This design was run with a modified .lib file in place of the original IHP SG13G2 PDK's. Gate delays, capacitances and power were changed (see the excerpt below), so these are not the results of the original IHP SG13G2. The PDK's .lef, .gds and wire RC files are unchanged.

--- config.mk ---
export PLATFORM = ihp-sg13g2
export DESIGN_NAME = ram_read_requester
export DESIGN_NICKNAME = d
export VERILOG_FILES = /design/src/rtl/ram_read_requester.sv
export SDC_FILE = /design/constraint.sdc
export NUM_CORES = 1
export LEC_CHECK = 0
export BUFFER_PORTS_ARGS = -buffer_cell sg13g2_buf_4
export CORE_ASPECT_RATIO = 1.25
export CORE_MARGIN = 20
export CORE_UTILIZATION = 47
export CTS_BUF_LIST = sg13g2_buf_16
export DETAILED_ROUTE_END_ITERATION = 10
export LIB_FILES = /design/modified/sg13g2_stdcell_typ_1p20V_25C.lib
export PLACE_DENSITY = 0.65
export REMOVE_ABC_BUFFERS = 1
export SLEW_MARGIN = 20
export SYNTH_ARGS = -nofsm -noshare
export SYNTH_HDL_FRONTEND = slang
export SYNTH_SLANG_ARGS = --single-unit
--- constraint.sdc ---
create_clock -name clk -period 1.7 [get_ports clk]
set_clock_uncertainty 0.2 [all_clocks]
set_input_delay 0.085 -clock clk [delete_from_list [all_inputs] [get_ports clk]]
set_output_delay 0.085 -clock clk [all_outputs]
set_load 0.03 [all_outputs]
--- src/rtl/ram_read_requester.sv ---
// Read requester for ram_controller: issues hash hits, captures returned bursts in a FWFT FIFO.
// Optional WAIT timeout abort is enabled by defining RAM_REQ_TIMEOUT_EN.
module ram_read_requester #(
    parameter int unsigned DATA_WIDTH = 64,
    parameter int unsigned ADDR_WIDTH = 10,
    parameter int unsigned SEQ_WIDTH  = 3,
    parameter int unsigned BURST_LEN  = 8,
    parameter int unsigned FIFO_DEPTH = 16,
    parameter int unsigned TIMEOUT    = 64
) (
    input  logic                    clk,
    input  logic                    reset,
    input  logic                    req_valid_in,
    output logic                    req_ready_out,
    input  logic [SEQ_WIDTH-1:0]    req_seq_in,
    input  logic [ADDR_WIDTH-4:0]   req_idx_in,
    output logic [SEQ_WIDTH-1:0]    hash_pack_seq_out,
    output logic [ADDR_WIDTH-1:0]   hash_addr_offset_out,
    output logic                    hash_hit_out,
    input  logic                    rd_data_valid_in,
    input  logic [DATA_WIDTH-1:0]   rd_data_in,
    output logic                    m_valid_out,
    input  logic                    m_ready_in,
    output logic [DATA_WIDTH-1:0]   m_data_out,
    output logic [SEQ_WIDTH-1:0]    m_seq_out,
    output logic                    m_last_out,
    output logic                    busy_out,
    output logic                    stray_err_out,
    output logic                    timeout_err_out
);
    localparam int unsigned CNT_W = $clog2(BURST_LEN);
    localparam int unsigned AW    = $clog2(FIFO_DEPTH);
    localparam int unsigned PTR_W = AW + 1;

    typedef struct packed {
        logic [SEQ_WIDTH-1:0]  seq;
        logic                  last;
        logic [DATA_WIDTH-1:0] data;
    } ret_word_t;

    typedef enum logic [1:0] {IDLE, SETUP, HIT, WAIT} state_t;

    state_t           state, state_nxt;
    logic [CNT_W-1:0] word_cnt;
    ret_word_t        mem [FIFO_DEPTH];
    ret_word_t        head;
    logic [PTR_W-1:0] wr_ptr, rd_ptr, count, count_nxt;
    logic             fifo_full, push, pop, stray, accept, last_word, timed_out;

`ifdef RAM_REQ_TIMEOUT_EN
    localparam int unsigned TMR_W = $clog2(TIMEOUT);
    logic [TMR_W-1:0] timer;
`endif

    assign count       = wr_ptr - rd_ptr;
    assign fifo_full   = (count == PTR_W'(FIFO_DEPTH));
    assign m_valid_out = (count != '0);
    assign head        = mem[rd_ptr[AW-1:0]];
    // Data fields read as zero whenever nothing is valid, including in reset.
    assign m_data_out  = m_valid_out ? head.data : '0;
    assign m_seq_out   = m_valid_out ? head.seq  : '0;
    assign m_last_out  = m_valid_out ? head.last : 1'b0;

    always_ff @(posedge clk or posedge reset) begin
        if (reset) state <= IDLE;
        else       state <= state_nxt;
    end

    always_comb begin
        state_nxt = state;
        accept    = 1'b0;
        push      = 1'b0;
        stray     = 1'b0;
        timed_out = 1'b0;
        pop       = m_valid_out && m_ready_in;
        if (rd_data_valid_in) begin
            if (state == WAIT && !fifo_full) push  = 1'b1;
            else                             stray = 1'b1;
        end
        last_word = push && (word_cnt == CNT_W'(BURST_LEN - 1));
        case (state)
            IDLE: begin
                if (req_valid_in && req_ready_out) begin
                    accept    = 1'b1;
                    state_nxt = SETUP;
                end
            end
            SETUP: state_nxt = HIT;
            HIT:   state_nxt = WAIT;
            WAIT: begin
                if (last_word) begin
                    state_nxt = IDLE;
                end
`ifdef RAM_REQ_TIMEOUT_EN
                else if (timer == TMR_W'(TIMEOUT - 1)) begin
                    timed_out = 1'b1;
                    state_nxt = IDLE;
                end
`endif
            end
            default: state_nxt = IDLE;
        endcase
        count_nxt = count + PTR_W'(push) - PTR_W'(pop);
    end

    // Ready is precomputed from next state/occupancy so it is a clean register yet not a cycle late.
    always_ff @(posedge clk or posedge reset) begin
        if (reset) begin
            req_ready_out        <= 1'b0;
            hash_pack_seq_out    <= '0;
            hash_addr_offset_out <= '0;
            hash_hit_out         <= 1'b0;
            busy_out             <= 1'b0;
            stray_err_out        <= 1'b0;
            word_cnt             <= '0;
            wr_ptr               <= '0;
            rd_ptr               <= '0;
        end else begin
            if (accept) begin
                hash_pack_seq_out    <= req_seq_in;
                hash_addr_offset_out <= {req_idx_in, 3'b000};
            end
            req_ready_out <= (state_nxt == IDLE) && (count_nxt <= PTR_W'(FIFO_DEPTH - BURST_LEN));
            hash_hit_out  <= (state_nxt == HIT);
            busy_out      <= (state_nxt != IDLE);
            if (stray) stray_err_out <= 1'b1;
            if (state == HIT) word_cnt <= '0;
            else if (push)    word_cnt <= word_cnt + CNT_W'(1);
            if (push) wr_ptr <= wr_ptr + PTR_W'(1);
            if (pop)  rd_ptr <= rd_ptr + PTR_W'(1);
        end
    end

    always_ff @(posedge clk) begin
        if (push) mem[wr_ptr[AW-1:0]] <= '{seq: hash_pack_seq_out, last: last_word, data: rd_data_in};
    end

`ifdef RAM_REQ_TIMEOUT_EN
    always_ff @(posedge clk or posedge reset) begin
        if (reset) begin
            timer           <= '0;
            timeout_err_out <= 1'b0;
        end else begin
            if (state == HIT)       timer <= '0;
            else if (state == WAIT) timer <= timer + TMR_W'(1);
            if (timed_out) timeout_err_out <= 1'b1;
        end
    end
`else
    assign timeout_err_out = 1'b0;
`endif

endmodule

--- ihp-sg13g2_excerpts/config.mk ---
# Excerpt of ihp-sg13g2/config.mk
# The design's config.mk overrides what is set with ?=.
export DONT_USE_CELLS += \
sg13g2_lgcp_1 \
sg13g2_sighold \
sg13g2_slgcp_1 \
sg13g2_dfrbp_2
export IO_PLACER_V ?= Metal2
export IO_PLACER_H ?= Metal3
export CORE_MARGIN ?= 17.5
export PLACE_DENSITY ?= 0.65
export MIN_ROUTING_LAYER    ?= Metal2
export MAX_ROUTING_LAYER    ?= Metal5
--- ihp-sg13g2_excerpts/tech.lef ---
# Excerpt of ihp-sg13g2/lef/sg13g2_tech.lef
LAYER Metal2
  TYPE ROUTING ;
  DIRECTION VERTICAL ;
  PITCH 0.48 ;
  WIDTH 0.20 ;
END Metal2
LAYER Metal3
  TYPE ROUTING ;
  DIRECTION HORIZONTAL ;
  PITCH 0.42 ;
  WIDTH 0.20 ;
END Metal3
LAYER Metal4
  TYPE ROUTING ;
  DIRECTION VERTICAL ;
  PITCH 0.48 ;
  WIDTH 0.20 ;
END Metal4
LAYER Metal5
  TYPE ROUTING ;
  DIRECTION HORIZONTAL ;
  PITCH 0.42 ;
  WIDTH 0.20 ;
END Metal5
# Excerpt of ihp-sg13g2/lef/sg13g2_stdcell.lef
SITE CoreSite
  CLASS CORE ;
  SIZE 0.48 BY 3.78 ;
END CoreSite
--- ihp-sg13g2_excerpts/setRC.tcl ---
# Excerpt of ihp-sg13g2/setRC.tcl
# Resistance in kohm and capacitance in pF, per um of wire. Final timing uses extracted values instead.
set_layer_rc -layer Metal2 -resistance 2.53519E-03 -capacitance 1.69121E-04
set_layer_rc -layer Metal3 -resistance 1.54329E-03 -capacitance 1.82832E-04
set_layer_rc -layer Metal4 -resistance 6.31424E-04 -capacitance 1.66454E-04
set_layer_rc -layer Metal5 -resistance 6.84051E-04 -capacitance 8.57431E-05
set_wire_rc -signal -resistance 2.07259E-03 -capacitance 1.73072E-04
set_wire_rc -clock -resistance 2.48603E-03 -capacitance 1.44812E-04
--- ihp-sg13g2_excerpts/modified/cells.lib ---
/* modified .lib: these are not the original PDK's values */
/* An excerpt, not the whole library; the values are the modified ones that the flow read. It holds,
   for a selection of cell families, the type with the most instances after synthesis of the first
   run. It also covers part of the worst setup path after synthesis of the first run. Delay tables
   are given for some arcs of that path, cut to the rows and columns near its slews and loads. Where
   several tables fit an arc's edges, the slowest sets its delay; tables that set no delay on this
   path are left out. The other tables are samples, cut to their first index points. Everything else
   is left out. */
/* /design/modified/sg13g2_stdcell_typ_1p20V_25C.lib (modified) */
library (sg13g2_stdcell_typ_1p20V_25C) {
  delay_model : table_lookup;
  capacitive_load_unit (1,pf);
  leakage_power_unit : "1pW";
  time_unit : "1ns";
  voltage_unit : "1V";
  nom_voltage : 1.2;
  power_lut_template (POWER_7x7ds1) {
    variable_1 : input_transition_time;
    variable_2 : total_output_net_capacitance;
  }
  lu_table_template (TIMING_DELAY_7x7ds1) {
    variable_1 : input_net_transition;
    variable_2 : total_output_net_capacitance;
  }
  power_lut_template (passive_POWER_7x1ds1) {
    variable_1 : input_transition_time;
  }
  cell (sg13g2_a21o_1) {
    area : 12.7008;
    cell_leakage_power : 136.135;
    pin (X) {
      direction : "output";
      function : "((A1*A2)+B1)";
      max_capacitance : 0.3;
      timing () {
        related_pin : "A1";
        timing_sense : positive_unate;
        timing_type : combinational;
        cell_rise (TIMING_DELAY_7x7ds1) {
          index_1 ("0.0186, 0.0966");
          index_2 ("0.001, 0.0234");
          values ( \
            "0.0557304, 0.104507", \
            "0.0804837, 0.129347" \
          );
        }
      }
    }
    pin (A1) {
      direction : "input";
      capacitance : 0.00230994;
    }
    pin (A2) {
      direction : "input";
      capacitance : 0.00238624;
    }
    pin (B1) {
      direction : "input";
      capacitance : 0.00223689;
    }
  }
  cell (sg13g2_and2_1) {
    area : 9.072;
    cell_leakage_power : 123.849;
    pin (X) {
      direction : "output";
      function : "(A*B)";
      max_capacitance : 0.3;
    }
    pin (A) {
      direction : "input";
      capacitance : 0.0029748;
    }
    pin (B) {
      direction : "input";
      capacitance : 0.00296726;
    }
  }
  cell (sg13g2_and3_1) {
    area : 12.7008;
    pin (X) {
      direction : "output";
      function : "(A*B*C)";
      max_capacitance : 0.3;
      timing () {
        related_pin : "A";
        timing_sense : positive_unate;
        timing_type : combinational;
        cell_rise (TIMING_DELAY_7x7ds1) {
          index_1 ("0.0186, 0.0966");
          index_2 ("0.001, 0.0234");
          values ( \
            "0.0719203, 0.132406", \
            "0.09736, 0.158254" \
          );
        }
      }
    }
    pin (A) {
      direction : "input";
      capacitance : 0.00296679;
    }
    pin (B) {
      direction : "input";
      capacitance : 0.00294186;
    }
    pin (C) {
      direction : "input";
      capacitance : 0.0029513;
    }
  }
  cell (sg13g2_buf_1) {
    area : 7.2576;
    cell_leakage_power : 103.698;
    pin (X) {
      direction : "output";
      function : "A";
      max_capacitance : 0.3;
      internal_power () {
        related_pin : "A";
        rise_power (POWER_7x7ds1) {
          index_1 ("0.0186, 0.0966");
          index_2 ("0.001, 0.0234");
          values ( \
            "0.00565728, 0.00606318", \
            "0.00538862, 0.00572132" \
          );
        }
      }
    }
    pin (A) {
      direction : "input";
      capacitance : 0.00192388;
    }
  }
  cell (sg13g2_buf_8) {
    area : 23.5872;
    pin (X) {
      direction : "output";
      function : "A";
      max_capacitance : 2.4;
      timing () {
        related_pin : "A";
        timing_sense : positive_unate;
        timing_type : combinational;
        cell_rise (TIMING_DELAY_7x7ds1) {
          index_1 ("0.0186, 0.0966");
          index_2 ("0.001, 0.1872");
          values ( \
            "0.0508421, 0.117127", \
            "0.0852474, 0.152602" \
          );
        }
      }
    }
    pin (A) {
      direction : "input";
      capacitance : 0.00728091;
    }
  }
  cell (sg13g2_dfrbpq_1) {
    area : 48.9888;
    cell_leakage_power : 347.151;
    pin (Q) {
      direction : "output";
      function : "IQ";
      max_capacitance : 0.3;
      timing () {
        related_pin : "CLK";
        timing_sense : non_unate;
        timing_type : rising_edge;
        cell_rise (TIMING_DELAY_7x7ds1) {
          index_1 ("0.0186, 0.0966");
          index_2 ("0.001, 0.0234, 0.039");
          values ( \
            "0.114108, 0.161736, 0.193357", \
            "0.141535, 0.189582, 0.221288" \
          );
        }
      }
    }
    pin (CLK) {
      direction : "input";
      capacitance : 0.00285277;
      internal_power () {
        rise_power (passive_POWER_7x1ds1) {
          index_1 ("0.0186, 0.0966");
          values ( \
            "0.00629668, 0.00607648" \
          );
        }
      }
    }
    pin (D) {
      direction : "input";
      capacitance : 0.00146221;
    }
    pin (RESET_B) {
      direction : "input";
      capacitance : 0.00523926;
    }
    ff (IQ,IQN) {
      clear : "RESET_B'";
      clocked_on : "CLK";
      next_state : "D";
    }
  }
  cell (sg13g2_inv_1) {
    area : 5.4432;
    cell_leakage_power : 36.5419;
    pin (Y) {
      direction : "output";
      function : "!(A)";
      max_capacitance : 0.3;
      timing () {
        related_pin : "A";
        timing_sense : negative_unate;
        timing_type : combinational;
        cell_rise (TIMING_DELAY_7x7ds1) {
          index_1 ("0.0186, 0.0966");
          index_2 ("0.001, 0.0234");
          values ( \
            "0.0152179, 0.0628237", \
            "0.0294767, 0.0942605" \
          );
        }
      }
    }
    pin (A) {
      direction : "input";
      capacitance : 0.00272408;
    }
  }
  cell (sg13g2_mux2_1) {
    area : 18.144;
    cell_leakage_power : 167.511;
    pin (X) {
      direction : "output";
      function : "(!S*A0)+(S*A1)";
      max_capacitance : 0.3;
      timing () {
        related_pin : "S";
        timing_sense : negative_unate;
        timing_type : combinational;
        when : "(A0 * !A1)";
        cell_fall (TIMING_DELAY_7x7ds1) {
          index_1 ("0.0186, 0.0966");
          index_2 ("0.001, 0.0234");
          values ( \
            "0.126132, 0.186262", \
            "0.156513, 0.216577" \
          );
        }
      }
      internal_power () {
        related_pin : "S";
        rise_power (POWER_7x7ds1) {
          index_1 ("0.0186, 0.0966");
          index_2 ("0.001, 0.0234");
          values ( \
            "0.00626297, 0.00652559", \
            "0.00619995, 0.00644924" \
          );
        }
      }
    }
    pin (A0) {
      direction : "input";
      capacitance : 0.00236347;
    }
    pin (A1) {
      direction : "input";
      capacitance : 0.00245192;
    }
    pin (S) {
      direction : "input";
      capacitance : 0.00429276;
    }
  }
  cell (sg13g2_nand2_1) {
    area : 7.2576;
    cell_leakage_power : 64.184;
    pin (Y) {
      direction : "output";
      function : "!(A*B)";
      max_capacitance : 0.3;
      timing () {
        related_pin : "A";
        timing_sense : negative_unate;
        timing_type : combinational;
        cell_rise (TIMING_DELAY_7x7ds1) {
          index_1 ("0.0186, 0.0966");
          index_2 ("0.001, 0.0234, 0.039");
          values ( \
            "0.0156754, 0.0599336, 0.0897662", \
            "0.0301569, 0.089364, 0.120261" \
          );
        }
      }
    }
    pin (A) {
      direction : "input";
      capacitance : 0.00245304;
    }
    pin (B) {
      direction : "input";
      capacitance : 0.0025314;
    }
  }
  cell (sg13g2_nor2_1) {
    area : 7.2576;
    cell_leakage_power : 53.071;
    pin (Y) {
      direction : "output";
      function : "!(A+B)";
      max_capacitance : 0.3;
    }
    pin (A) {
      direction : "input";
      capacitance : 0.00243254;
    }
    pin (B) {
      direction : "input";
      capacitance : 0.00233525;
    }
  }
  cell (sg13g2_nor4_2) {
    area : 21.7728;
    pin (Y) {
      direction : "output";
      function : "!(A+B+C+D)";
      max_capacitance : 0.6;
      timing () {
        related_pin : "A";
        timing_sense : negative_unate;
        timing_type : combinational;
        cell_fall (TIMING_DELAY_7x7ds1) {
          index_1 ("0.0186, 0.0966");
          index_2 ("0.001, 0.0468");
          values ( \
            "0.0251477, 0.0766057", \
            "0.0558644, 0.120098" \
          );
        }
      }
    }
    pin (A) {
      direction : "input";
      capacitance : 0.0046071;
    }
    pin (B) {
      direction : "input";
      capacitance : 0.00457373;
    }
    pin (C) {
      direction : "input";
      capacitance : 0.00453765;
    }
    pin (D) {
      direction : "input";
      capacitance : 0.00442718;
    }
  }
  cell (sg13g2_o21ai_1) {
    area : 9.072;
    cell_leakage_power : 72.1848;
    pin (Y) {
      direction : "output";
      function : "!((A1+A2)*B1)";
      max_capacitance : 0.3;
      timing () {
        related_pin : "A2";
        timing_sense : negative_unate;
        timing_type : combinational;
        cell_fall (TIMING_DELAY_7x7ds1) {
          index_1 ("0.0186, 0.0966");
          index_2 ("0.001, 0.0234");
          values ( \
            "0.0294918, 0.100255", \
            "0.0469242, 0.126556" \
          );
        }
      }
    }
    pin (A1) {
      direction : "input";
      capacitance : 0.00266352;
    }
    pin (A2) {
      direction : "input";
      capacitance : 0.00263907;
    }
    pin (B1) {
      direction : "input";
      capacitance : 0.00253561;
    }
  }
  cell (sg13g2_or2_2) {
    area : 10.8864;
    pin (X) {
      direction : "output";
      function : "(A+B)";
      max_capacitance : 0.6;
      timing () {
        related_pin : "A";
        timing_sense : positive_unate;
        timing_type : combinational;
        cell_fall (TIMING_DELAY_7x7ds1) {
          index_1 ("0.0186, 0.0966");
          index_2 ("0.001, 0.0468");
          values ( \
            "0.0916324, 0.151254", \
            "0.114931, 0.174949" \
          );
        }
      }
    }
    pin (A) {
      direction : "input";
      capacitance : 0.0028245;
    }
    pin (B) {
      direction : "input";
      capacitance : 0.00262617;
    }
  }
  cell (sg13g2_or3_1) {
    area : 12.7008;
    cell_leakage_power : 113.388;
    pin (X) {
      direction : "output";
      function : "(A+B+C)";
      max_capacitance : 0.3;
    }
    pin (A) {
      direction : "input";
      capacitance : 0.00298336;
    }
    pin (B) {
      direction : "input";
      capacitance : 0.00290677;
    }
    pin (C) {
      direction : "input";
      capacitance : 0.00276354;
    }
  }
  cell (sg13g2_tiehi) {
    area : 7.2576;
    cell_leakage_power : 62.1307;
    pin (L_HI) {
      direction : "output";
      function : "1";
    }
  }
  cell (sg13g2_xor2_1) {
    area : 14.5152;
    cell_leakage_power : 206.995;
    pin (X) {
      direction : "output";
      function : "(A^B)";
      max_capacitance : 0.3;
      timing () {
        related_pin : "A";
        timing_sense : non_unate;
        timing_type : combinational;
        cell_rise (TIMING_DELAY_7x7ds1) {
          index_1 ("0.0186, 0.0966, 0.174");
          index_2 ("0.001, 0.0234, 0.039");
          values ( \
            "0.0393466, 0.127747, 0.188292", \
            "0.0585175, 0.149924, 0.210666", \
            "0.0702495, 0.168592, 0.229843" \
          );
        }
      }
    }
    pin (A) {
      direction : "input";
      capacitance : 0.00488348;
    }
    pin (B) {
      direction : "input";
      capacitance : 0.00436527;
    }
  }
}
# results with the modified .lib
## Use of the excerpt's cells after synthesis of the first run

Instances and area:

| cell type | count | area of all instances (um2) |
|---|---|---|
| dfrbpq_1 | 1117 | 54720.5 |
| mux2_1 | 1095 | 19867.7 |
| buf_1 | 227 | 1647.5 |
| and2_1 | 74 | 671.3 |
| buf_8 | 52 | 1226.5 |
| nand2_1 | 22 | 159.7 |
| nor2_1 | 19 | 137.9 |
| o21ai_1 | 18 | 163.3 |
| xor2_1 | 9 | 130.6 |
| inv_1 | 9 | 49.0 |
| a21o_1 | 4 | 50.8 |
| or3_1 | 2 | 25.4 |
| nor4_2 | 1 | 21.8 |
| and3_1 | 1 | 12.7 |
| or2_2 | 1 | 10.9 |
| tiehi | 1 | 7.3 |
| other types (23) | 512 | 15337.0 |
| total | 3164 | 94239.9 |

## Slew, load and delay along the worst setup path after synthesis of the first run

No wires, ideal clock.

| start of the path | value |
|---|---|
| path kind | flip-flop to flip-flop |
| clock arrival at the launching flip-flop | 0.0000 ns |

Arc by arc:

| cell type | arc | edges | input slew (ns) | load capacitance (pF) | arc delay (ns) | arrival at the output (ns) |
|---|---|---|---|---|---|---|
| dfrbpq_1 | CLK->Q | rise->rise | 0.0000 | 0.0074 | 0.1212 | 0.1212 |
| buf_8 | A->X | rise->rise | 0.0305 | 0.0113 | 0.0598 | 0.1809 |
| nor2b_2 | B_N->Y | rise->rise | 0.0181 | 0.0074 | 0.0885 | 0.2694 |
| buf_8 | A->X | rise->rise | 0.0449 | 0.0133 | 0.0668 | 0.3363 |
| and3_1 | A->X | rise->rise | 0.0196 | 0.0074 | 0.0895 | 0.4258 |
| buf_8 | A->X | rise->rise | 0.0391 | 0.0143 | 0.0646 | 0.4904 |
| nor4_2 | A->Y | rise->fall | 0.0198 | 0.0076 | 0.0331 | 0.5235 |
| nor3_2 | A->Y | fall->rise | 0.0296 | 0.0084 | 0.0967 | 0.6202 |
| o21ai_1 | A2->Y | rise->fall | 0.0837 | 0.0030 | 0.0511 | 0.6713 |
| buf_4 | A->X | fall->fall | 0.0298 | 0.0111 | 0.0681 | 0.7394 |
| or2_2 | A->X | fall->fall | 0.0220 | 0.0072 | 0.1006 | 0.8400 |
| buf_8 | A->X | fall->fall | 0.0299 | 0.0271 | 0.0707 | 0.9107 |
| nor2_2 | A->Y | fall->rise | 0.0237 | 0.0074 | 0.0548 | 0.9654 |
| buf_8 | A->X | rise->rise | 0.0487 | 0.0518 | 0.0823 | 1.0477 |
| buf_16 | A->X | rise->rise | 0.0364 | 0.0537 | 0.0683 | 1.1160 |
| buf_16 | A->X | rise->rise | 0.0255 | 0.0433 | 0.0616 | 1.1776 |
| mux2_1 | S->X | rise->fall | 0.0228 | 0.0015 | 0.1290 | 1.3066 |

| at the end point | value |
|---|---|
| data arrival time | 1.3066 ns |
| required time | 1.4116 ns |
| setup slack | 0.1050 ns |

# results with the modified .lib
==> results of run 1 <==
-- metrics by stage --
step / power (W) / utilization / hold slack [ns] / setup slack [ns] / setup TNS [ns]
4_1_cts: 0.0881 / 0.600 / 0.00257 / -0.125 / -6.52
6_report: 0.0877 / 0.605 / 0.00107 / -0.0235 / -0.157
5_1_grt: 0.0920 / 0.605 / 0.00251 / -0.213 / -13.53
3_3_place_gp: 0.0584 / 0.528 / -0.0103 / -0.0893 / -7.35
2_1_floorplan: 0.0489 / - / -0.0287 / -6.49 / -7067.03
3_5_place_dp: 0.0588 / 0.528 / -0.00710 / -0.0831 / -9.72
-- layout by cell type (no fill, tap or decap), drive strengths merged --
cell / count
a21o: 4
a21oi: 4
a221oi: 1
a22oi: 2
and2: 74
and3: 1
and4: 1
buf: 989
dfrbpq: 1117
dlygate4sd3: 153
inv: 10
mux2: 1095
mux4: 340
nand2: 22
nand2b: 8
nand3: 13
nand3b: 1
nand4: 2
nor2: 22
nor2b: 11
nor3: 7
nor4: 2
o21ai: 18
or2: 3
or3: 2
or4: 1
tiehi: 1088
tielo: 4
xnor2: 8
xor2: 9
-- cells by family (layout without fill, tap and decap cells) --
family	count (synthesis)	count (layout)
other cells	2	1092
flops	1117	1117
xor+xnor	17	17
buf+inv	394	1152
compound gates	29	29
mux	1435	1435
simple gates	170	170
-- state kept, by name, summed over array words and instances, names as in the netlist --
name / cells
hash_pack_seq_out: 3
hash_hit_out: 1
mem: 1088
state: 2
hash_addr_offset_out: 7
busy_out: 1
wr_ptr: 5
req_ready_out: 1
rd_ptr: 5
word_cnt: 3
stray_err_out: 1
-- how the worst max path moves through the flow --
stage / end / startpoint / depth (start not counted)
2_1_floorplan: mem[13][0]$_DFFE_PP_ / rd_ptr[0]$_DFFE_PP0P_ / 8
3_3_place_gp: m_data_out[56] / rd_ptr[1]$_DFFE_PP0P_ / 8
3_5_place_dp: mem[15][22]$_DFFE_PP_ / rd_ptr[0]$_DFFE_PP0P_ / 10
4_1_cts: m_data_out[4] / rd_ptr[2]$_DFFE_PP0P_ / 10
5_1_grt: m_data_out[47] / rd_ptr[2]$_DFFE_PP0P_ / 12
6_report: m_data_out[0] / rd_ptr[0]$_DFFE_PP0P_ / 8
-- power groups by stage --
stage | Clock, W | Sequential, W | Combinational, W
floorplan | 0 | 0.0319 | 0.0170
global placement | 0 | 0.0321 | 0.0264
detailed placement | 0 | 0.0323 | 0.0265
CTS | 0.0251 | 0.0322 | 0.0309
global route | 0.0261 | 0.0329 | 0.0331
finish | 0.0250 | 0.0321 | 0.0307
-- cells in the mapped netlist (all sizes together) (2+ instances only) --
master,instances
a21o,4
a21oi,4
a22oi,2
and2,74
buf,385
dfrbpq,1117
inv,9
mux2,1095
mux4,340
nand2,22
nand2b,8
nand3,13
nand4,2
nor2,22
nor2b,11
nor3,7
nor4,2
o21ai,18
or2,3
or3,2
xnor2,8
xor2,9
-- what timing repair did --
action | CTS | global route
endpoints found under the setup margin | 241 | 904
hold buffers | 151 | 2
hold endpoints to repair | 1086 | 2
gates resized for setup | 420 | 165
setup buffers | 21 | 16
pin swaps | 16 | 11
-- layer usage --
metal / wire [microns] / global-route usage / vias to the layer above
Metal3: 80000 / 0.159 / 180
Metal2: 91400 / 0.218 / 13200
Metal5: 0 / 0 / -
Metal1: - / - / 15500
Metal4: 1370 / 0 / 0
-- final cells by class --
cell class              instances  area (sq um)
fillers                      9169         78400
flip-flops and latches       1117         54700
multi-input cells            1651         35000
repair buffers                941         13000
clock buffers                 201          9120
tie cells                    1092          7930
inverters                       9          59.9
clock inverters                 1          10.9
-- tightest hold or removal path: cells and delay by family, from the launching register on --
family / cells / cell delay, ns
and+or+nand+nor: 1 / 0.02
AOI/OAI and AO/OA: 1 / 0.03
DFF: 1 / 0.13
==> results.py, run 1 <==
metrics = {
    "pwr": {
        "p_per_area_nw_per_um2": 732,
        "clockPowerShare": 0.284,
        "pwr-share-comb": 0.350,
        "switchingPower_w": 0.0237,
        "seq_power_share": 0.366,
        "internal_power_w": 0.0640,
        "peakVddDrop_v": 0.0210,
        "netSwitchingFraction": 0.270,
        "p_leak_nw": 5900,
    },
    "outcome": {
        "violations": "fanout limit, setup timing",
        "status": "finished, violations left",
    },
    "placed_design": {
        "place.detailed.hpwl_mm": 126,
        "numPortBuffers": 161,
        "dpl_cell_area_sq_um": 105000,
        "gp_congestion": 0.486,
        "dp_cells": 4622,
    },
    "min_path": {
        "min_to": "mem[4][64]$_DFFE_PP_",
        "worstHoldPathCells": 2,
        "worstHoldStart": "mem[4][64]$_DFFE_PP_",
        "holdCritPathClass": "flop to flop",
    },
    "critical_path": {
        "start_kind": "flop",
        "worstSetupEndpointType": "output port",
        "path_class": "flop to output port",
        "critPathMaxStageDelay_ns": 0.23,
        "cp_top_family": "multiplexers",
        "crit_fanout": 7,
        "slowest_stage": "mux4_1",
        "rr_endpoint": "mem[11][37]$_DFFE_PP_",
        "arrival_ns": 1.44,
        "path_cells": "buf_8, buf_8, buf_8, buf_4, mux4_1, mux4_1, and2_1, buf_8",
        "path_buf_inv": 5,
        "r2r_start": "rd_ptr[0]$_DFFE_PP0P_",
        "r2r_cells": 12,
        "ff2ff_setup_slack_ns": 0.02,
        "crit_top_cell": "buf_8",
        "critPathRequiredTime_ns": 1.41,
    },
    "cells_and_area": {
        "area_growth_pct": 27.2,
        "num_antenna_cells": 0,
        "postLayoutCellArea_sq_um": 120000,
        "final_layout_size_suffix_gt1_frac": 0.154,
        "fin_nets": 5080,
        "fin_cells": 5012,
    },
    "yosys": {
        "syn_area_sq_um": 94200,
        "yosysUniqueCellTypes": 39,
        "ys_warn_count": 1,
        "synth_comb_area_leader": "multiplexers",
        "avgSynthCellArea_sq_um": 29.8,
        "yosys-top-cells-area": "dfrbpq_1 58%, mux2_1 21%, mux4_1 14%, buf_1 1.7%, buf_8 1.3%",
        "yosysTopAreaCellShare": 0.581,
        "seq_area_frac_synth": 0.581,
        "ys_ff_latch": 1117,
        "ys.flop_type": "dfrbpq_1",
        "synthMuxAreaShare": 0.348,
        "synth-xor-area-share": 0.00262,
        "synthCells": 3164,
        "synth_compound_area_frac": 0.00310,
        "synth-simple-area-share": 0.0164,
        "yosysTopAreaCell": "dfrbpq_1",
    },
    "cts": {
        "path_clk_slew_ns": 0.02,
        "cts_max_path_buffers": 4,
        "cts_buffers": 189,
        "clk_latency_ns": 0.36,
        "cts.htree.levels": 5,
        "clock-root-buffer": "buf_16",
        "cts.sinks": 1117,
        "cts_tree": "done",
    },
    "floorplanning": {
        "ios": 166,
        "die_y_microns": 541,
        "fp-row-count": 131,
        "taps": 0,
        "die_w_microns": 441,
        "die_area_sq_um": 238000,
        "initial_core_util": 0.475,
        "core_area_sq_um": 198000,
    },
    "drt": {
        "firstDrtPassIters": 4,
        "vias": 29000,
        "wl_mm": 173,
        "avgRoutedWirePerCell_microns": 34.5,
        "viasPerCell": 5.78,
        "drc": 0,
        "drtIter0Drc": 944,
        "ant_nets": 0,
    },
    "sta": {
        "max_freq_mhz": 580,
        "drv_fanout": 1,
        "setup_violations": 23,
        "finalMaxSlewViolations": 0,
        "relSlewSlack": 0.874,
        "finalWorstSetupSlack_ns": -0.0235,
        "worstMarginPinSlew_ns": 0.315,
        "final.min_clock_period_ns": 1.72,
        "rsz0062_at_grt": "yes",
        "fin_crit_sh": 1.01,
        "hold_viol_final": 0,
    },
    "flow_run": {
        "maxCapViolCount": 0,
    },
    "grt": {
        "overflow": 0,
        "antenna_found_initial": 1,
        "grtUsageTotal": 0.0928,
        "grt_pass1_vias": 32800,
        "grt_pass1_wl_mm": 258,
        "grt_max_degree": 17,
    },
}
No activity file was read; power rests on OpenSTA's default activity.
==> run 2: changes to the inputs <==
--- a/config.mk
+++ b/config.mk
@@ -12,7 +12,7 @@
 export CTS_BUF_LIST = sg13g2_buf_16
 export DETAILED_ROUTE_END_ITERATION = 10
 export LIB_FILES = /design/modified/sg13g2_stdcell_typ_1p20V_25C.lib
-export PLACE_DENSITY = 0.65
+export PLACE_DENSITY_LB_ADDON = 0.05
 export REMOVE_ABC_BUFFERS = 1
 export SLEW_MARGIN = 20
 export SYNTH_ARGS = -nofsm -noshare
# results with the modified .lib
==> run 2 against run 1 <==
The run still ends with fanout limit, setup timing unresolved. Maximum frequency down 4.9%. Combinational power rose by 7.2%. Register-to-register slack worse by 0.09 ns. Hold slack about the same. Clock-buffer cell count stayed put. Setup slack worse by 0.088 ns. Non-clock buffer count up 83. Sequential cell count stayed put. Critical path depth rose by 5. Utilization increased by 2.0 points. Global-route usage grew 0.26 points. Sequential power barely moved. Critical endpoint is now m_data_out[51].
==> results.py, run 2 (synthesis results as in run 1) <==
metrics = {
    "outcome": {
        "status": "finished, violations left",
        "violations": "fanout limit, setup timing",
    },
    "cts": {
        "cts.htree.levels": 5,
        "clock-root-buffer": "buf_16",
        "cts_max_path_buffers": 4,
        "cts_buffers": 189,
        "path_clk_slew_ns": 0.02,
        "clk_latency_ns": 0.36,
        "cts.sinks": 1117,
        "cts_tree": "done",
    },
    "floorplanning": {
        "initial_core_util": 0.475,
        "fp-row-count": 131,
        "die_y_microns": 541,
        "die_area_sq_um": 238000,
        "core_area_sq_um": 198000,
        "taps": 0,
        "die_w_microns": 441,
        "ios": 166,
    },
    "cells_and_area": {
        "final_layout_size_suffix_gt1_frac": 0.160,
        "postLayoutCellArea_sq_um": 124000,
        "mostFrequentLayoutCell": "dfrbpq_1",
        "regArea_sq_um": 54700,
        "num_antenna_cells": 0,
        "final_cell_mix": "1112 x dfrbpq_1, 1095 x mux2_1, 1088 x tiehi",
        "largest_register_ffs": 1088,
        "area_growth_pct": 31.4,
        "fin_cells": 5095,
        "postLayoutCoreUtil": 0.625,
        "fill_cells": 8805,
        "fin_nets": 5163,
        "multi_input_area_sq_um": 35000,
    },
    "critical_path": {
        "critPathRequiredTime_ns": 1.41,
        "path_class": "flop to output port",
        "start_kind": "flop",
        "worstSetupEndpointType": "output port",
        "crit_fanout": 7,
        "arrival_ns": 1.53,
    },
    "grt": {
        "grt_pass1_vias": 32900,
        "grtUsageTotal": 0.0954,
        "overflow": 0,
        "grt_pass1_wl_mm": 263,
        "grt_max_degree": 17,
        "antenna_found_initial": 0,
    },
    "sta": {
        "finalWorstSetupSlack_ns": -0.112,
        "hold_viol_final": 0,
        "max_freq_mhz": 552,
        "relSlewSlack": 0.867,
        "setup-tns-final_ns": -14.22,
        "fin_crit_sh": 1.07,
        "worstMarginPinSlew_ns": 0.334,
        "setup_violations": 478,
        "rsz0062_at_grt": "yes",
        "final.min_clock_period_ns": 1.81,
        "finalMaxSlewViolations": 0,
        "drv_fanout": 1,
    },
    "pwr": {
        "power_w": 0.0899,
        "p_per_area_nw_per_um2": 726,
        "switchingPower_w": 0.0242,
        "netSwitchingFraction": 0.269,
        "pwr-share-comb": 0.366,
        "clockPowerShare": 0.278,
        "peakVddDrop_v": 0.0152,
        "p_leak_nw": 5770,
        "seq_power_share": 0.356,
        "internal_power_w": 0.0657,
    },
    "drt": {
        "ant_nets": 0,
        "viasPerCell": 5.74,
        "route.metal3.wl_mm": 82.0,
        "avgRoutedWirePerCell_microns": 35.0,
        "vias": 29200,
        "firstDrtPassIters": 4,
        "wl_metal4_microns": 746,
        "drtIter0Drc": 975,
        "wl_metal2_mm": 95.6,
        "wl_mm": 178,
        "drc": 0,
    },
    "placed_design": {
        "dp_cells": 4639,
        "numPortBuffers": 161,
        "place.detailed.hpwl_mm": 129,
        "gp_congestion": 0.490,
        "dpl_cell_area_sq_um": 105000,
    },
    "flow_run": {
        "maxCapViolCount": 0,
    },
    "min_path": {
        "holdCritPathClass": "flop to flop",
    },
}
## run 2: cell type report
class                   instances  share of cell area
flip-flops and latches       1117               0.442
multi-input cells            1651               0.282
repair buffers               1024               0.137
clock buffers                 201              0.0736
tie cells                    1092              0.0640
inverters                       9            0.000454
clock inverters                 1           0.0000879
## run 2: per-layer routing
metal / track usage / share of wire / up-vias
Metal1: - / - / 15700
Metal2: 0.226 / 0.54 / 13400
Metal3: 0.162 / 0.46 / 112
Metal4: 0.000139 / 0.0042 / 0
Metal5: 0 / 0 / -
## run 2: critical path: stages, from the launching register on
cell and delay (ns):
dfrbpq_2 0.15, buf_8 0.07, xnor2_1 0.07, nand2b_1 0.06, or2_1 0.12, nor3_2 0.11
and2_1 0.08, a21o_1 0.06, inv_4 0.05, buf_1 0.09, buf_16 0.08, buf_16 0.07
and2_2 0.07, buf_8 0.07
## run 2: power by group through the flow
stage | Sequential, W | Clock, W | Combinational, W
finish | 0.0321 | 0.0250 | 0.0329
global route | 0.0329 | 0.0262 | 0.0353
CTS | 0.0322 | 0.0252 | 0.0322
detailed placement | 0.0323 | 0 | 0.0267
global placement | 0.0322 | 0 | 0.0266
floorplan | 0.0319 | 0 | 0.0170
## run 2: final timing paths
check	start	depth (start not counted)	end	slack, ns
min	stray_err_out$_DFFE_PP0P_	1	stray_err_out$_DFFE_PP0P_	0.0008
min in group asynchronous	reset	3	wr_ptr[2]$_DFFE_PP0P_	0.14
max	wr_ptr[1]$_DFFE_PP0P_	13	m_data_out[51]	-0.11
min reg2reg	stray_err_out$_DFFE_PP0P_	1	stray_err_out$_DFFE_PP0P_	0.0008
max reg2reg	rd_ptr[0]$_DFFE_PP0P_	14	mem[12][29]$_DFFE_PP_	-0.07
max in group asynchronous	reset	4	rd_ptr[2]$_DFFE_PP0P_	0.87
## run 2: what timing repair did
| action | 4_1_cts | 5_1_grt |
|---|---|---|
| hold buffers | 157 | 0 |
| resized for setup | 505 | 402 |
| pin swaps | 26 | 29 |
| endpoints found under the setup margin | 315 | 931 |
| setup buffers | 34 | 75 |
| endpoints found under the hold margin | 1078 | 0 |
## run 2: per-stage QoR
stage               setup slack (ns)  hold slack, ns
floorplan                      -6.49         -0.0287
global placement              -0.205         -0.0118
detailed placement            -0.194        -0.00741
CTS                           -0.149        0.000103
global route                  -0.274         0.00522
finish                        -0.112        0.000757
==> run 3: changes to the inputs <==
--- a/config.mk
+++ b/config.mk
@@ -6,7 +6,6 @@
 export NUM_CORES = 1
 export LEC_CHECK = 0
 export BUFFER_PORTS_ARGS = -buffer_cell sg13g2_buf_4
-export CORE_ASPECT_RATIO = 1.25
 export CORE_MARGIN = 20
 export CORE_UTILIZATION = 47
 export CTS_BUF_LIST = sg13g2_buf_16
# results with the modified .lib
==> run 3 against run 2 <==
The run ends with hold timing, fanout limit, setup timing unresolved. Critical path depth stayed put. Final cell count decreased by 0.80%. Maximum frequency grew 4.5%. First-iteration DRC count down 1.8%. Critical path type unchanged. Critical endpoint is now m_data_out[17]. Largest power group unchanged.
==> results.py, run 3 (synthesis results as in run 1) <==
metrics = {
    "grt": {
        "use_metal3": 0.168,
        "grtUsageTotal": 0.0945,
        "grt_pass1_vias": 32800,
        "grt_pass1_wl_mm": 260,
        "grt_max_degree": 17,
        "gr-usage-metal4": 0.000592,
        "gr-usage-metal2": 0.213,
        "overflow": 0,
        "top_usage_layer": "Metal2",
        "antenna_found_initial": 1,
    },
    "sta": {
        "relSlewSlack": 0.881,
        "max_freq_mhz": 577,
        "drv_fanout": 1,
        "finalMaxSlewViolations": 0,
        "fin_crit_sh": 1.02,
        "hold_viol_final": 1,
        "rsz0062_at_grt": "yes",
        "final.min_clock_period_ns": 1.73,
        "worst_hold_slack_ns": -0.000999,
        "worstMarginPinSlew_ns": 0.298,
        "finalWorstSetupSlack_ns": -0.0344,
        "setup-tns-final_ns": -0.832,
        "setup_violations": 45,
    },
    "cells_and_area": {
        "mostFrequentLayoutCell": "dfrbpq_1",
        "postLayoutCellArea_sq_um": 123000,
        "multi_input_area_sq_um": 35000,
        "regArea_sq_um": 54700,
        "largest_register_ffs": 1088,
        "fin_nets": 5122,
        "fill_cells": 8878,
        "area_growth_pct": 30.2,
        "num_antenna_cells": 0,
        "final_cell_mix": "1114 x dfrbpq_1, 1095 x mux2_1, 1088 x tiehi",
        "final_layout_size_suffix_gt1_frac": 0.163,
    },
    "pwr": {
        "p_per_area_nw_per_um2": 726,
        "p_leak_nw": 5780,
        "peakVddDrop_v": 0.0188,
    },
    "critical_path": {
        "path_class": "flop to output port",
        "worstSetupEndpointType": "output port",
        "critPathMaxStageDelay_ns": 0.13,
        "crit_fanout": 6,
        "path_cells": "buf_2, xor2_1, nand2b_1, or2_1, nor3_2, and2_1, a21o_1, inv_4, buf_16, buf_16, buf_16, and2_2, buf_8",
        "arrival_ns": 1.45,
        "ff2ff_setup_slack_ns": -0.03,
        "path_buf_inv": 6,
        "start_kind": "flop",
        "slowest_stage": "dfrbpq_2",
        "crit_top_cell": "buf_16",
        "r2r_cells": 13,
        "rr_endpoint": "mem[8][32]$_DFFE_PP_",
        "cp_top_family": "buffers and inverters",
        "critPathRequiredTime_ns": 1.41,
        "r2r_start": "rd_ptr[0]$_DFFE_PP0P_",
    },
    "min_path": {
        "worstHoldStart": "stray_err_out$_DFFE_PP0P_",
        "min_to": "stray_err_out$_DFFE_PP0P_",
        "worstHoldPathCells": 1,
        "holdCritPathClass": "flop to flop",
    },
    "drt": {
        "drtIter0Drc": 957,
        "ant_nets": 0,
        "wl_mm": 175,
        "drc": 0,
        "viasPerCell": 5.70,
        "vias": 28800,
        "avgRoutedWirePerCell_microns": 34.6,
        "firstDrtPassIters": 4,
    },
    "placed_design": {
        "numPortBuffers": 161,
        "dp_slack_ns": -0.151,
        "dpl_cell_area_sq_um": 105000,
        "gp_congestion": 0.475,
        "place.detailed.hpwl_mm": 127,
    },
    "outcome": {
        "violations": "hold timing, fanout limit, setup timing",
        "status": "finished, violations left",
    },
    "cts": {
        "clock-root-buffer": "buf_16",
        "cts.htree.levels": 5,
        "path_clk_slew_ns": 0.02,
        "cts_max_path_buffers": 4,
        "cts_buffers": 189,
        "cts.sinks": 1117,
        "clk_latency_ns": 0.36,
        "cts_tree": "done",
    },
    "floorplanning": {
        "taps": 0,
        "ios": 166,
        "die_y_microns": 488,
        "die_w_microns": 488,
        "initial_core_util": 0.476,
        "die_area_sq_um": 238000,
        "fp-row-count": 117,
        "core_area_sq_um": 198000,
    },
    "flow_run": {
        "maxCapViolCount": 0,
    },
}
==> run 3: stage by stage <==
step                std cells  power, W  utilization
floorplan                3869    0.0489            -
global placement         4610    0.0586        0.528
detailed placement       4610    0.0588        0.528
CTS                      5005    0.0878        0.603
global route             5054    0.0937        0.620
finish                   5054    0.0891        0.620
==> run 3: layer usage <==
metal   vias up  wire length, microns
Metal5        -                    21
Metal4        2                   888
Metal3      132                 84300
Metal2    13100                 89900
Metal1    15600                     -
==> run 3: worst max path at each step <==
stage	start	endpoint	slack, ns	cells after the start
floorplan	rd_ptr[0]$_DFFE_PP0P_	mem[13][0]$_DFFE_PP_	-6.49	8
detailed placement	rd_ptr[0]$_DFFE_PP0P_	mem[0][16]$_DFFE_PP_	-0.15	9
global route	rd_ptr[1]$_DFFE_PP0P_	m_data_out[17]	-0.24	13
finish	rd_ptr[2]$_DFFE_PP0P_	m_data_out[17]	-0.03	13
CTS	rd_ptr[1]$_DFFE_PP0P_	m_data_out[29]	-0.18	11
global placement	rd_ptr[0]$_DFFE_PP0P_	mem[0][52]$_DFFE_PP_	-0.12	9
==> run 3: report_power, final <==
part | internal, W | switching [W]
clock | 0.0170 | 0.00794
sequential | 0.0287 | 0.00329
combinational | 0.0194 | 0.0126
total | 0.0652 | 0.0239
==> run 3: layout make-up <==
| type | count | area share |
|---|---|---|
| multi-input cells | 1651 | 0.285 |
| clock buffers | 201 | 0.0743 |
| flip-flops and latches | 1117 | 0.446 |
| repair buffers | 983 | 0.129 |
| clock inverters | 1 | 0.0000888 |
| inverters | 9 | 0.000488 |
| tie cells | 1092 | 0.0646 |
==> run 3: what timing repair did <==
item,CTS,global route
setup buffers,29,51
gates resized for setup,456,386
endpoints found under the hold margin,1092,0
hold buffers,164,0
pin swaps,15,23
endpoints found under the setup margin,536,989
